`config.mk`:
```
export PLATFORM = asap7
export DESIGN_NAME = decode_execute_stage_flat
export DESIGN_NICKNAME = d
export VERILOG_FILES = /design/src/rtl/rvga_types.sv /design/src/rtl/decode_execute_stage_if.sv /design/src/rtl/decode_execute_stage_load_use_detect.sv /design/src/rtl/decode_execute_stage.sv /design/src/flat_wrapper.sv
export SDC_FILE = /design/constraint.sdc
export NUM_CORES = 1
export LEC_CHECK = 0
export ABC_AREA = 0
export BUFFER_PORTS_ARGS = -buffer_cell BUFx4_ASAP7_75t_R
export CORE_ASPECT_RATIO = 2
export CORE_MARGIN = 2.5
export CORE_UTILIZATION = 58
export CORNER = WC
export CTS_BUF_LIST = BUFx4_ASAP7_75t_R
export DETAILED_ROUTE_END_ITERATION = 10
export PLACE_DENSITY = 0.87
export SYNTH_ARGS = -nofsm -noshare
export SYNTH_HDL_FRONTEND = slang
export SYNTH_SLANG_ARGS = --single-unit
```
`constraint.sdc`:
```
# times in ps, capacitances in fF
create_clock -name clk_i -period 1073 [get_ports clk_i]
set_clock_uncertainty 20 [all_clocks]
set_input_delay 53.65 -clock clk_i [delete_from_list [all_inputs] [get_ports clk_i]]
set_output_delay 53.65 -clock clk_i [all_outputs]
set_load 0.5 [all_outputs]
```
`src/rtl/rvga_types.sv`:
```
// Shared rvga core types: register index, data word and the decode->execute payload.
package rvga_types;

  typedef logic [4:0]  rvga_reg;
  typedef logic [31:0] rvga_word;

  localparam rvga_reg RVGA_REG_ZERO = '0;

  // pc is carried in a full word; stages with a narrower PC_WIDTH use the low bits.
  typedef struct packed {
    rvga_word pc;
    rvga_reg  rs1;
    rvga_reg  rs2;
    logic     rs1_v;
    logic     rs2_v;
    rvga_reg  rd;
    logic     rd_w_v;
    logic     load;
    rvga_word rs1_data;
    rvga_word rs2_data;
  } de_pkt_s;

  function automatic de_pkt_s de_bubble(input de_pkt_s p);
    de_pkt_s b;
    b        = p;
    b.rs1_v  = 1'b0;
    b.rs2_v  = 1'b0;
    b.rd_w_v = 1'b0;
    b.load   = 1'b0;
    return b;
  endfunction

endpackage

```
`src/rtl/decode_execute_stage_if.sv`:
```
// Decode/execute handshake and payload bundle around the decode->execute pipeline register.
interface decode_execute_stage_if #(
  parameter int PC_WIDTH  = 32,
  parameter int CNT_WIDTH = 16
);
  import rvga_types::*;

  logic                 decode_v_i;
  logic                 decode_ready_o;
  logic [PC_WIDTH-1:0]  decode_pc_i;
  rvga_reg              decode_rs1_i;
  rvga_reg              decode_rs2_i;
  logic                 decode_rs1_v_i;
  logic                 decode_rs2_v_i;
  rvga_reg              decode_rd_i;
  logic                 decode_rd_w_v_i;
  logic                 decode_load_i;
  rvga_word             decode_rs1_data_i;
  rvga_word             decode_rs2_data_i;

  logic                 execute_ready_i;
  logic                 flush_i;

  logic                 execute_v_o;
  logic [PC_WIDTH-1:0]  execute_pc_o;
  rvga_reg              execute_rs1_o;
  rvga_reg              execute_rs2_o;
  logic                 execute_rs1_v_o;
  logic                 execute_rs2_v_o;
  rvga_reg              execute_rd_o;
  logic                 execute_rd_w_v_o;
  logic                 execute_load_o;
  rvga_word             execute_rs1_data_o;
  rvga_word             execute_rs2_data_o;

  logic                 load_use_stall_o;
  logic [CNT_WIDTH-1:0] stall_cnt_o;
  logic [CNT_WIDTH-1:0] flush_cnt_o;

  modport master (
    output decode_v_i, decode_pc_i, decode_rs1_i, decode_rs2_i,
           decode_rs1_v_i, decode_rs2_v_i, decode_rd_i, decode_rd_w_v_i,
           decode_load_i, decode_rs1_data_i, decode_rs2_data_i,
           execute_ready_i, flush_i,
    input  decode_ready_o, execute_v_o, execute_pc_o, execute_rs1_o,
           execute_rs2_o, execute_rs1_v_o, execute_rs2_v_o, execute_rd_o,
           execute_rd_w_v_o, execute_load_o, execute_rs1_data_o,
           execute_rs2_data_o, load_use_stall_o, stall_cnt_o, flush_cnt_o
  );

  modport slave (
    input  decode_v_i, decode_pc_i, decode_rs1_i, decode_rs2_i,
           decode_rs1_v_i, decode_rs2_v_i, decode_rd_i, decode_rd_w_v_i,
           decode_load_i, decode_rs1_data_i, decode_rs2_data_i,
           execute_ready_i, flush_i,
    output decode_ready_o, execute_v_o, execute_pc_o, execute_rs1_o,
           execute_rs2_o, execute_rs1_v_o, execute_rs2_v_o, execute_rd_o,
           execute_rd_w_v_o, execute_load_o, execute_rs1_data_o,
           execute_rs2_data_o, load_use_stall_o, stall_cnt_o, flush_cnt_o
  );

endinterface

```
`src/rtl/decode_execute_stage_load_use_detect.sv`:
```
// Load-use hazard check of an incoming decode instruction against a held load.
module load_use_detect
  import rvga_types::*;
(
  input  logic    held_v,
  input  logic    held_load,
  input  logic    held_rd_w_v,
  input  rvga_reg held_rd,
  input  logic    decode_v,
  input  rvga_reg rs1,
  input  logic    rs1_v,
  input  rvga_reg rs2,
  input  logic    rs2_v,
  output logic    load_use
);

  logic held_writes;
  logic src_match;

  // x0 is hard-wired, so a load targeting it can never feed a dependent instruction.
  assign held_writes = held_v & held_load & held_rd_w_v & (held_rd != RVGA_REG_ZERO);
  assign src_match   = (rs1_v & (rs1 == held_rd)) | (rs2_v & (rs2 == held_rd));
  assign load_use    = held_writes & decode_v & src_match;

endmodule

```
`src/rtl/decode_execute_stage.sv`:
```
// Decode->execute pipeline register with load-use bubble insertion, flush kill and perf counters.
module decode_execute_stage
  import rvga_types::*;
#(
  parameter int PC_WIDTH  = 32,
  parameter int CNT_WIDTH = 16
) (
  input logic                   clk_i,
  input logic                   reset_n_i,
  decode_execute_stage_if.slave bus
);

  localparam logic [CNT_WIDTH-1:0] CNT_MAX = '1;

  de_pkt_s              held_q;
  de_pkt_s              held_d;
  de_pkt_s              incoming;
  logic                 valid_q;
  logic                 valid_d;
  logic                 adv;
  logic                 load_use;
  logic                 stall;
  logic [CNT_WIDTH-1:0] stall_cnt_q;
  logic [CNT_WIDTH-1:0] flush_cnt_q;

  load_use_detect u_load_use_detect (
    .held_v      (valid_q),
    .held_load   (held_q.load),
    .held_rd_w_v (held_q.rd_w_v),
    .held_rd     (held_q.rd),
    .decode_v    (bus.decode_v_i),
    .rs1         (bus.decode_rs1_i),
    .rs1_v       (bus.decode_rs1_v_i),
    .rs2         (bus.decode_rs2_i),
    .rs2_v       (bus.decode_rs2_v_i),
    .load_use    (load_use)
  );

  assign adv   = bus.execute_ready_i | ~valid_q;
  assign stall = load_use & ~bus.flush_i;

  always_comb begin
    incoming          = '0;
    incoming.pc       = rvga_word'(bus.decode_pc_i);
    incoming.rs1      = bus.decode_rs1_i;
    incoming.rs2      = bus.decode_rs2_i;
    incoming.rs1_v    = bus.decode_rs1_v_i;
    incoming.rs2_v    = bus.decode_rs2_v_i;
    incoming.rd       = bus.decode_rd_i;
    incoming.rd_w_v   = bus.decode_rd_w_v_i;
    incoming.load     = bus.decode_load_i;
    incoming.rs1_data = bus.decode_rs1_data_i;
    incoming.rs2_data = bus.decode_rs2_data_i;
  end

  // Flush beats everything; a bubble keeps data fields so only control bits toggle.
  always_comb begin
    held_d  = held_q;
    valid_d = valid_q;
    if (bus.flush_i) begin
      valid_d = 1'b0;
      held_d  = de_bubble(held_q);
    end else if (adv && bus.decode_v_i && !load_use) begin
      valid_d = 1'b1;
      held_d  = incoming;
    end else if (adv) begin
      valid_d = 1'b0;
      held_d  = de_bubble(held_q);
    end
  end

  always_ff @(posedge clk_i or negedge reset_n_i) begin
    if (!reset_n_i) begin
      held_q  <= '0;
      valid_q <= 1'b0;
    end else begin
      held_q  <= held_d;
      valid_q <= valid_d;
    end
  end

  always_ff @(posedge clk_i or negedge reset_n_i) begin
    if (!reset_n_i) begin
      stall_cnt_q <= '0;
      flush_cnt_q <= '0;
    end else begin
      if (stall && (stall_cnt_q != CNT_MAX)) begin
        stall_cnt_q <= stall_cnt_q + 1'b1;
      end
      if (bus.flush_i && valid_q && (flush_cnt_q != CNT_MAX)) begin
        flush_cnt_q <= flush_cnt_q + 1'b1;
      end
    end
  end

  assign bus.decode_ready_o     = bus.flush_i | (adv & ~load_use);
  assign bus.load_use_stall_o   = stall;
  assign bus.execute_v_o        = valid_q;
  assign bus.execute_pc_o       = held_q.pc[PC_WIDTH-1:0];
  assign bus.execute_rs1_o      = held_q.rs1;
  assign bus.execute_rs2_o      = held_q.rs2;
  assign bus.execute_rs1_v_o    = held_q.rs1_v;
  assign bus.execute_rs2_v_o    = held_q.rs2_v;
  assign bus.execute_rd_o       = held_q.rd;
  assign bus.execute_rd_w_v_o   = held_q.rd_w_v;
  assign bus.execute_load_o     = held_q.load;
  assign bus.execute_rs1_data_o = held_q.rs1_data;
  assign bus.execute_rs2_data_o = held_q.rs2_data;
  assign bus.stall_cnt_o        = stall_cnt_q;
  assign bus.flush_cnt_o        = flush_cnt_q;

endmodule

```
`src/flat_wrapper.sv`:
```
// flat-port wrapper written by rule: the top's interface ports become plain ports
module decode_execute_stage_flat import rvga_types::*;
#(
  parameter int PC_WIDTH  = 32,
  parameter int CNT_WIDTH = 16
)
  (clk_i, reset_n_i, bus_decode_v_i, bus_decode_pc_i, bus_decode_rs1_i, bus_decode_rs2_i, bus_decode_rs1_v_i, bus_decode_rs2_v_i, bus_decode_rd_i, bus_decode_rd_w_v_i, bus_decode_load_i, bus_decode_rs1_data_i, bus_decode_rs2_data_i, bus_execute_ready_i, bus_flush_i, bus_decode_ready_o, bus_execute_v_o, bus_execute_pc_o, bus_execute_rs1_o, bus_execute_rs2_o, bus_execute_rs1_v_o, bus_execute_rs2_v_o, bus_execute_rd_o, bus_execute_rd_w_v_o, bus_execute_load_o, bus_execute_rs1_data_o, bus_execute_rs2_data_o, bus_load_use_stall_o, bus_stall_cnt_o, bus_flush_cnt_o);
  decode_execute_stage_if #(.PC_WIDTH(PC_WIDTH), .CNT_WIDTH(CNT_WIDTH)) bus_i ();
  input logic clk_i;
  input logic reset_n_i;
  input wire logic [$bits(bus_i.decode_v_i)-1:0] bus_decode_v_i;
  input wire logic [$bits(bus_i.decode_pc_i)-1:0] bus_decode_pc_i;
  input wire logic [$bits(bus_i.decode_rs1_i)-1:0] bus_decode_rs1_i;
  input wire logic [$bits(bus_i.decode_rs2_i)-1:0] bus_decode_rs2_i;
  input wire logic [$bits(bus_i.decode_rs1_v_i)-1:0] bus_decode_rs1_v_i;
  input wire logic [$bits(bus_i.decode_rs2_v_i)-1:0] bus_decode_rs2_v_i;
  input wire logic [$bits(bus_i.decode_rd_i)-1:0] bus_decode_rd_i;
  input wire logic [$bits(bus_i.decode_rd_w_v_i)-1:0] bus_decode_rd_w_v_i;
  input wire logic [$bits(bus_i.decode_load_i)-1:0] bus_decode_load_i;
  input wire logic [$bits(bus_i.decode_rs1_data_i)-1:0] bus_decode_rs1_data_i;
  input wire logic [$bits(bus_i.decode_rs2_data_i)-1:0] bus_decode_rs2_data_i;
  input wire logic [$bits(bus_i.execute_ready_i)-1:0] bus_execute_ready_i;
  input wire logic [$bits(bus_i.flush_i)-1:0] bus_flush_i;
  output wire logic [$bits(bus_i.decode_ready_o)-1:0] bus_decode_ready_o;
  output wire logic [$bits(bus_i.execute_v_o)-1:0] bus_execute_v_o;
  output wire logic [$bits(bus_i.execute_pc_o)-1:0] bus_execute_pc_o;
  output wire logic [$bits(bus_i.execute_rs1_o)-1:0] bus_execute_rs1_o;
  output wire logic [$bits(bus_i.execute_rs2_o)-1:0] bus_execute_rs2_o;
  output wire logic [$bits(bus_i.execute_rs1_v_o)-1:0] bus_execute_rs1_v_o;
  output wire logic [$bits(bus_i.execute_rs2_v_o)-1:0] bus_execute_rs2_v_o;
  output wire logic [$bits(bus_i.execute_rd_o)-1:0] bus_execute_rd_o;
  output wire logic [$bits(bus_i.execute_rd_w_v_o)-1:0] bus_execute_rd_w_v_o;
  output wire logic [$bits(bus_i.execute_load_o)-1:0] bus_execute_load_o;
  output wire logic [$bits(bus_i.execute_rs1_data_o)-1:0] bus_execute_rs1_data_o;
  output wire logic [$bits(bus_i.execute_rs2_data_o)-1:0] bus_execute_rs2_data_o;
  output wire logic [$bits(bus_i.load_use_stall_o)-1:0] bus_load_use_stall_o;
  output wire logic [$bits(bus_i.stall_cnt_o)-1:0] bus_stall_cnt_o;
  output wire logic [$bits(bus_i.flush_cnt_o)-1:0] bus_flush_cnt_o;
  assign bus_i.decode_v_i = bus_decode_v_i;
  assign bus_i.decode_pc_i = bus_decode_pc_i;
  assign bus_i.decode_rs1_i = bus_decode_rs1_i;
  assign bus_i.decode_rs2_i = bus_decode_rs2_i;
  assign bus_i.decode_rs1_v_i = bus_decode_rs1_v_i;
  assign bus_i.decode_rs2_v_i = bus_decode_rs2_v_i;
  assign bus_i.decode_rd_i = bus_decode_rd_i;
  assign bus_i.decode_rd_w_v_i = bus_decode_rd_w_v_i;
  assign bus_i.decode_load_i = bus_decode_load_i;
  assign bus_i.decode_rs1_data_i = bus_decode_rs1_data_i;
  assign bus_i.decode_rs2_data_i = bus_decode_rs2_data_i;
  assign bus_i.execute_ready_i = bus_execute_ready_i;
  assign bus_i.flush_i = bus_flush_i;
  assign bus_decode_ready_o = bus_i.decode_ready_o;
  assign bus_execute_v_o = bus_i.execute_v_o;
  assign bus_execute_pc_o = bus_i.execute_pc_o;
  assign bus_execute_rs1_o = bus_i.execute_rs1_o;
  assign bus_execute_rs2_o = bus_i.execute_rs2_o;
  assign bus_execute_rs1_v_o = bus_i.execute_rs1_v_o;
  assign bus_execute_rs2_v_o = bus_i.execute_rs2_v_o;
  assign bus_execute_rd_o = bus_i.execute_rd_o;
  assign bus_execute_rd_w_v_o = bus_i.execute_rd_w_v_o;
  assign bus_execute_load_o = bus_i.execute_load_o;
  assign bus_execute_rs1_data_o = bus_i.execute_rs1_data_o;
  assign bus_execute_rs2_data_o = bus_i.execute_rs2_data_o;
  assign bus_load_use_stall_o = bus_i.load_use_stall_o;
  assign bus_stall_cnt_o = bus_i.stall_cnt_o;
  assign bus_flush_cnt_o = bus_i.flush_cnt_o;
  decode_execute_stage #(.PC_WIDTH(PC_WIDTH), .CNT_WIDTH(CNT_WIDTH)) u_core (.clk_i(clk_i), .reset_n_i(reset_n_i), .bus(bus_i));
endmodule
```
==> summary.md <==
• 694 — number of instances in the synthesized netlist
• 270 — Ports
• input port to flip-flop — worst min-delay path category
• 49.0% — Syn-to-layout area delta
• 51.7% — sequential share of the synthesized area
• DFFASRHQNx1_ASAP7_75t_R — cell type with the largest total area after synthesis
• 11.5% — Total GRT Usage
• DFFASRHQNx1_ASAP7_75t_R — main flop type after synthesis
• flip-flop — Worst Setup Start Kind
• INVx1_ASAP7_75t_R — leading cell type by number of instances after synthesis
• 2.36 µm — routed length per instance
• 15.0% — simple-gate share of the synthesized area
• 100% — Async SR Flop Fraction
• finished, final reports clean — outcome
• 921 µm — post-route M2 wirelength
• 6.37 — Vias/cell
• 109 µm² — Post-Syn Area
• 3480 µm — Routed WL
• 69.9% — final critical-path share of the clock period
• 4 — number of cells traversed by the worst hold path
• 70 — number of rows in the core area
• 31 — unique cell type count in the Yosys netlist
• 515 µm — wire length on M4
• DFFASRHQNx1_ASAP7_75t_R 52%, OAI22x1_ASAP7_75t_R 15%, NAND2x1_ASAP7_75t_R 9.1% — leading post-synthesis cells by cell area
• 281 ps — pin slew with the least headroom to its limit
• 4.89% — xor/xnor cell area share of the yosys netlist
• 824 ps — CP Data Arrival Time
• 0 ps — sum of negative setup slack
• 9381 — via count
• 1 — yosys synthesis warning count
• 59.8% — starting density of the core
• 0% — post-synthesis share of cell area spent on full adders, half adders and majority gates
• 8931 — via count of the first global-routing pass
• BUFx4_ASAP7_75t_R — cell at the root of the clock tree
• built — clock tree from TritonCTS
• 2390 µm — DP HPWL
• 182 µm² — Floorplan Core Area
• 0 — Ant. Diodes
• 1950 nW/µm² — Pwr Density
• 0 — Post-route DRC
• XOR2x2, AND4x1, AOI22x1, OA21x2, BUFx5, OAI22x1 — cells along the critical path
• 12.2% — max_slew headroom
• 0 — final antenna-violating net count
• 1.33 GHz — Max Freq
• compound AO/OA/AOI/OAI gates — largest family of logic cells by synthesized area
• 357 µm² — total die area
• 0 — max-slew violation count
• 4 — Detailed Routing Iterations Pass 1
• 0.556 — final weighted congestion of routability-driven global placement
• 78 — largest net degree at the start of global routing
• 0 — GRT overflow
• 17.2% — Compound-Gate Fraction of Synth Area
• flip-flop to flip-flop — Setup Crit Path Kind
• 152 x INVx1_ASAP7_75t_R, 148 x DFFASRHQNx1_ASAP7_75t_R, 113 x NAND2x1_ASAP7_75t_R, 110 x OAI22x1_ASAP7_75t_R, 29 x BUFx2_ASAP7_75t_R — top post-synthesis cells by count
• 0 — number of maximum-capacitance violations
• 51.7% — area fraction of the dominant cell type after synthesis
• 1441 — final-stage net count
• BUFx5_ASAP7_75t_R — cell with the largest stage delay on the worst path
• 148 — TritonCTS sink count
• 44.5% — share of post-route cells with drive strength above 1
• 1148 ps — critical path required time
• 113 ps — latest clock arrival within the worst-skew pair
• 0.156 µm² — mean post-synth cell area
• 148 — post-synthesis sequential element count
• 0 — Final Hold Fails
• 4 — number of H-tree levels
• false — setup repair after global routing missed its margin
• 5110 µm — global-route wire length before repair
• 24.3 µm — die height
• 315 µW — total power of the final layout
• 0 — post-CTS setup buffer count
• 40 ps — CTS clk-pin slew, worst paths
• 54 — largest driver fanout on the critical path
• 0.954 mV — worst vdd ir
• 269 — IO Port Bufs
• 1680 nW — leakage component of the power
• 1810 µm — sum of M3 wire segment lengths after detailed routing
• 159 ps — highest cell delay on the worst timing path
• flip-flop — category of the worst setup path capture point
• 6 — cell depth of the worst flop-to-flop path
• 14.7 µm — Die X-Extent
• 255 — starting DRC count in detailed routing
• 17 — number of buffers created by CTS
• 0 — Setup-failing EPs final
• 750 ps — min cycle time layout
• 2 — clock buffer depth
[what timing repair did]
item	CTS	global route
hold buffers	233	1
setup endpoints to repair	0	0
hold endpoints to repair	187	3
[metal layers]
layer	vias to the layer above	share of wire, %	global-route usage, %
M1	3334	-	-
M2	4967	26	20.3
M3	910	52	24.9
M4	170	15	5.94
M5	0	6.7	4.63
M6	0	0	0
M7	-	0	0
[registers in the layout, indices dropped and copies added, names as in the netlist]
name and cells:
u_core.bus.execute_rs2_data_o 32, u_core.bus.execute_pc_o 32, u_core.bus.execute_rs1_o 5, u_core.bus.stall_cnt_o 16, u_core.bus.execute_rs2_v_o 1, u_core.bus.execute_rd_w_v_o 1, u_core.bus.flush_cnt_o 16, u_core.bus.execute_rs1_data_o 32
u_core.bus.execute_rs1_v_o 1, u_core.bus.execute_v_o 1, u_core.bus.execute_load_o 1, u_core.bus.execute_rs2_o 5, u_core.bus.execute_rd_o 5
[worst paths after layout]
kind,from,to,slack (ps)
worst max register to register,u_core.bus.execute_rd_o[0]$_DFFE_PN0P_,u_core.bus.execute_rs2_data_o[12]$_DFFE_PN0P_,323
min in group asynchronous,reset_n_i,u_core.bus.execute_rs2_data_o[18]$_DFFE_PN0P_,23
worst min-delay path,bus_execute_ready_i,u_core.bus.execute_rs2_v_o$_DFFE_PN0P_,7
worst max-delay path,u_core.bus.execute_rd_o[0]$_DFFE_PN0P_,u_core.bus.execute_rs2_data_o[12]$_DFFE_PN0P_,323
max in group asynchronous,reset_n_i,u_core.bus.execute_rs1_data_o[29]$_DFFE_PN0P_,924
worst min register to register,u_core.bus.execute_rs1_data_o[21]$_DFFE_PN0P_,u_core.bus.execute_rs1_data_o[21]$_DFFE_PN0P_,62
[worst max-delay path, delay by kind of cell, from the launching register on]
| family | cells | cell delay [ps] |
|---|---|---|
| xor+xnor | 1 | 63 |
| buf+inv | 1 | 159 |
| simple gates | 1 | 30 |
| compound gates | 3 | 297 |
| flops | 1 | 134 |
[kinds of logic (layout without fill, tap and decap cells)]
family / Yosys count / after routing
other cells: 1 / 148
simple gates: 177 / 177
xor+xnor: 33 / 33
buf+inv: 202 / 694
compound gates: 133 / 133
flops: 148 / 148
[cell type report]
cell class	count	area (µm²)
clock buffers	18	1.84
clock inverters	13	0.889
fillers	597	19.9
inverters	152	6.65
multi-input cells	343	40.3
flip-flops and latches	148	56.1
well taps	140	4.08
tie cells	148	6.47
repair buffers	511	45.5
[power breakdown]
part / internal [mW] / total (mW) / switching, mW
Combinational: 0.0622 / 0.104 / 0.0406
Clock: 0.0269 / 0.0720 / 0.0451
Sequential: 0.122 / 0.139 / 0.0164
Total: 0.211 / 0.315 / 0.102
[cell usage in the layout, fill, tap and decap left out, types with 3 or more instances in the layout]
master	synthesis	routed
NOR2x1_ASAP7_75t_R	7	7
OAI21x1_ASAP7_75t_R	5	5
AO32x1_ASAP7_75t_R	4	4
INVx3_ASAP7_75t_R	0	7
BUFx5_ASAP7_75t_R	0	3
BUFx2_ASAP7_75t_R	29	235
OAI22x1_ASAP7_75t_R	110	110
OR4x1_ASAP7_75t_R	14	14
OR3x1_ASAP7_75t_R	14	14
NAND2x1_ASAP7_75t_R	113	113
INVx1_ASAP7_75t_R	152	152
INVx2_ASAP7_75t_R	0	5
OR5x1_ASAP7_75t_R	10	10
BUFx4_ASAP7_75t_R	0	286
AND2x2_ASAP7_75t_R	6	6
XNOR2x2_ASAP7_75t_R	22	22
XOR2x2_ASAP7_75t_R	10	10
DFFASRHQNx1_ASAP7_75t_R	148	148
TIEHIx1_ASAP7_75t_R	1	148
OR2x2_ASAP7_75t_R	5	5
OA21x2_ASAP7_75t_R	4	4
OA211x2_ASAP7_75t_R	3	3
AO21x1_ASAP7_75t_R	3	3
[through the flow]
step | setup slack [ps] | instance area, µm² | instances | hold WS, ps | util [%]
after floorplan | 574 | 115 | 841 | 5.40 | -
after global placement | 374 | 142 | 1208 | 62.1 | 78.1
after detailed placement | 363 | 142 | 1208 | 62.9 | 78.1
final | 323 | 162 | 1473 | 7.27 | 89.0
after CTS | 358 | 162 | 1472 | 3.73 | 89.0
after global routing | 314 | 162 | 1473 | 4.11 | 89.0
Note: power is estimated with default switching activity, not from simulation.
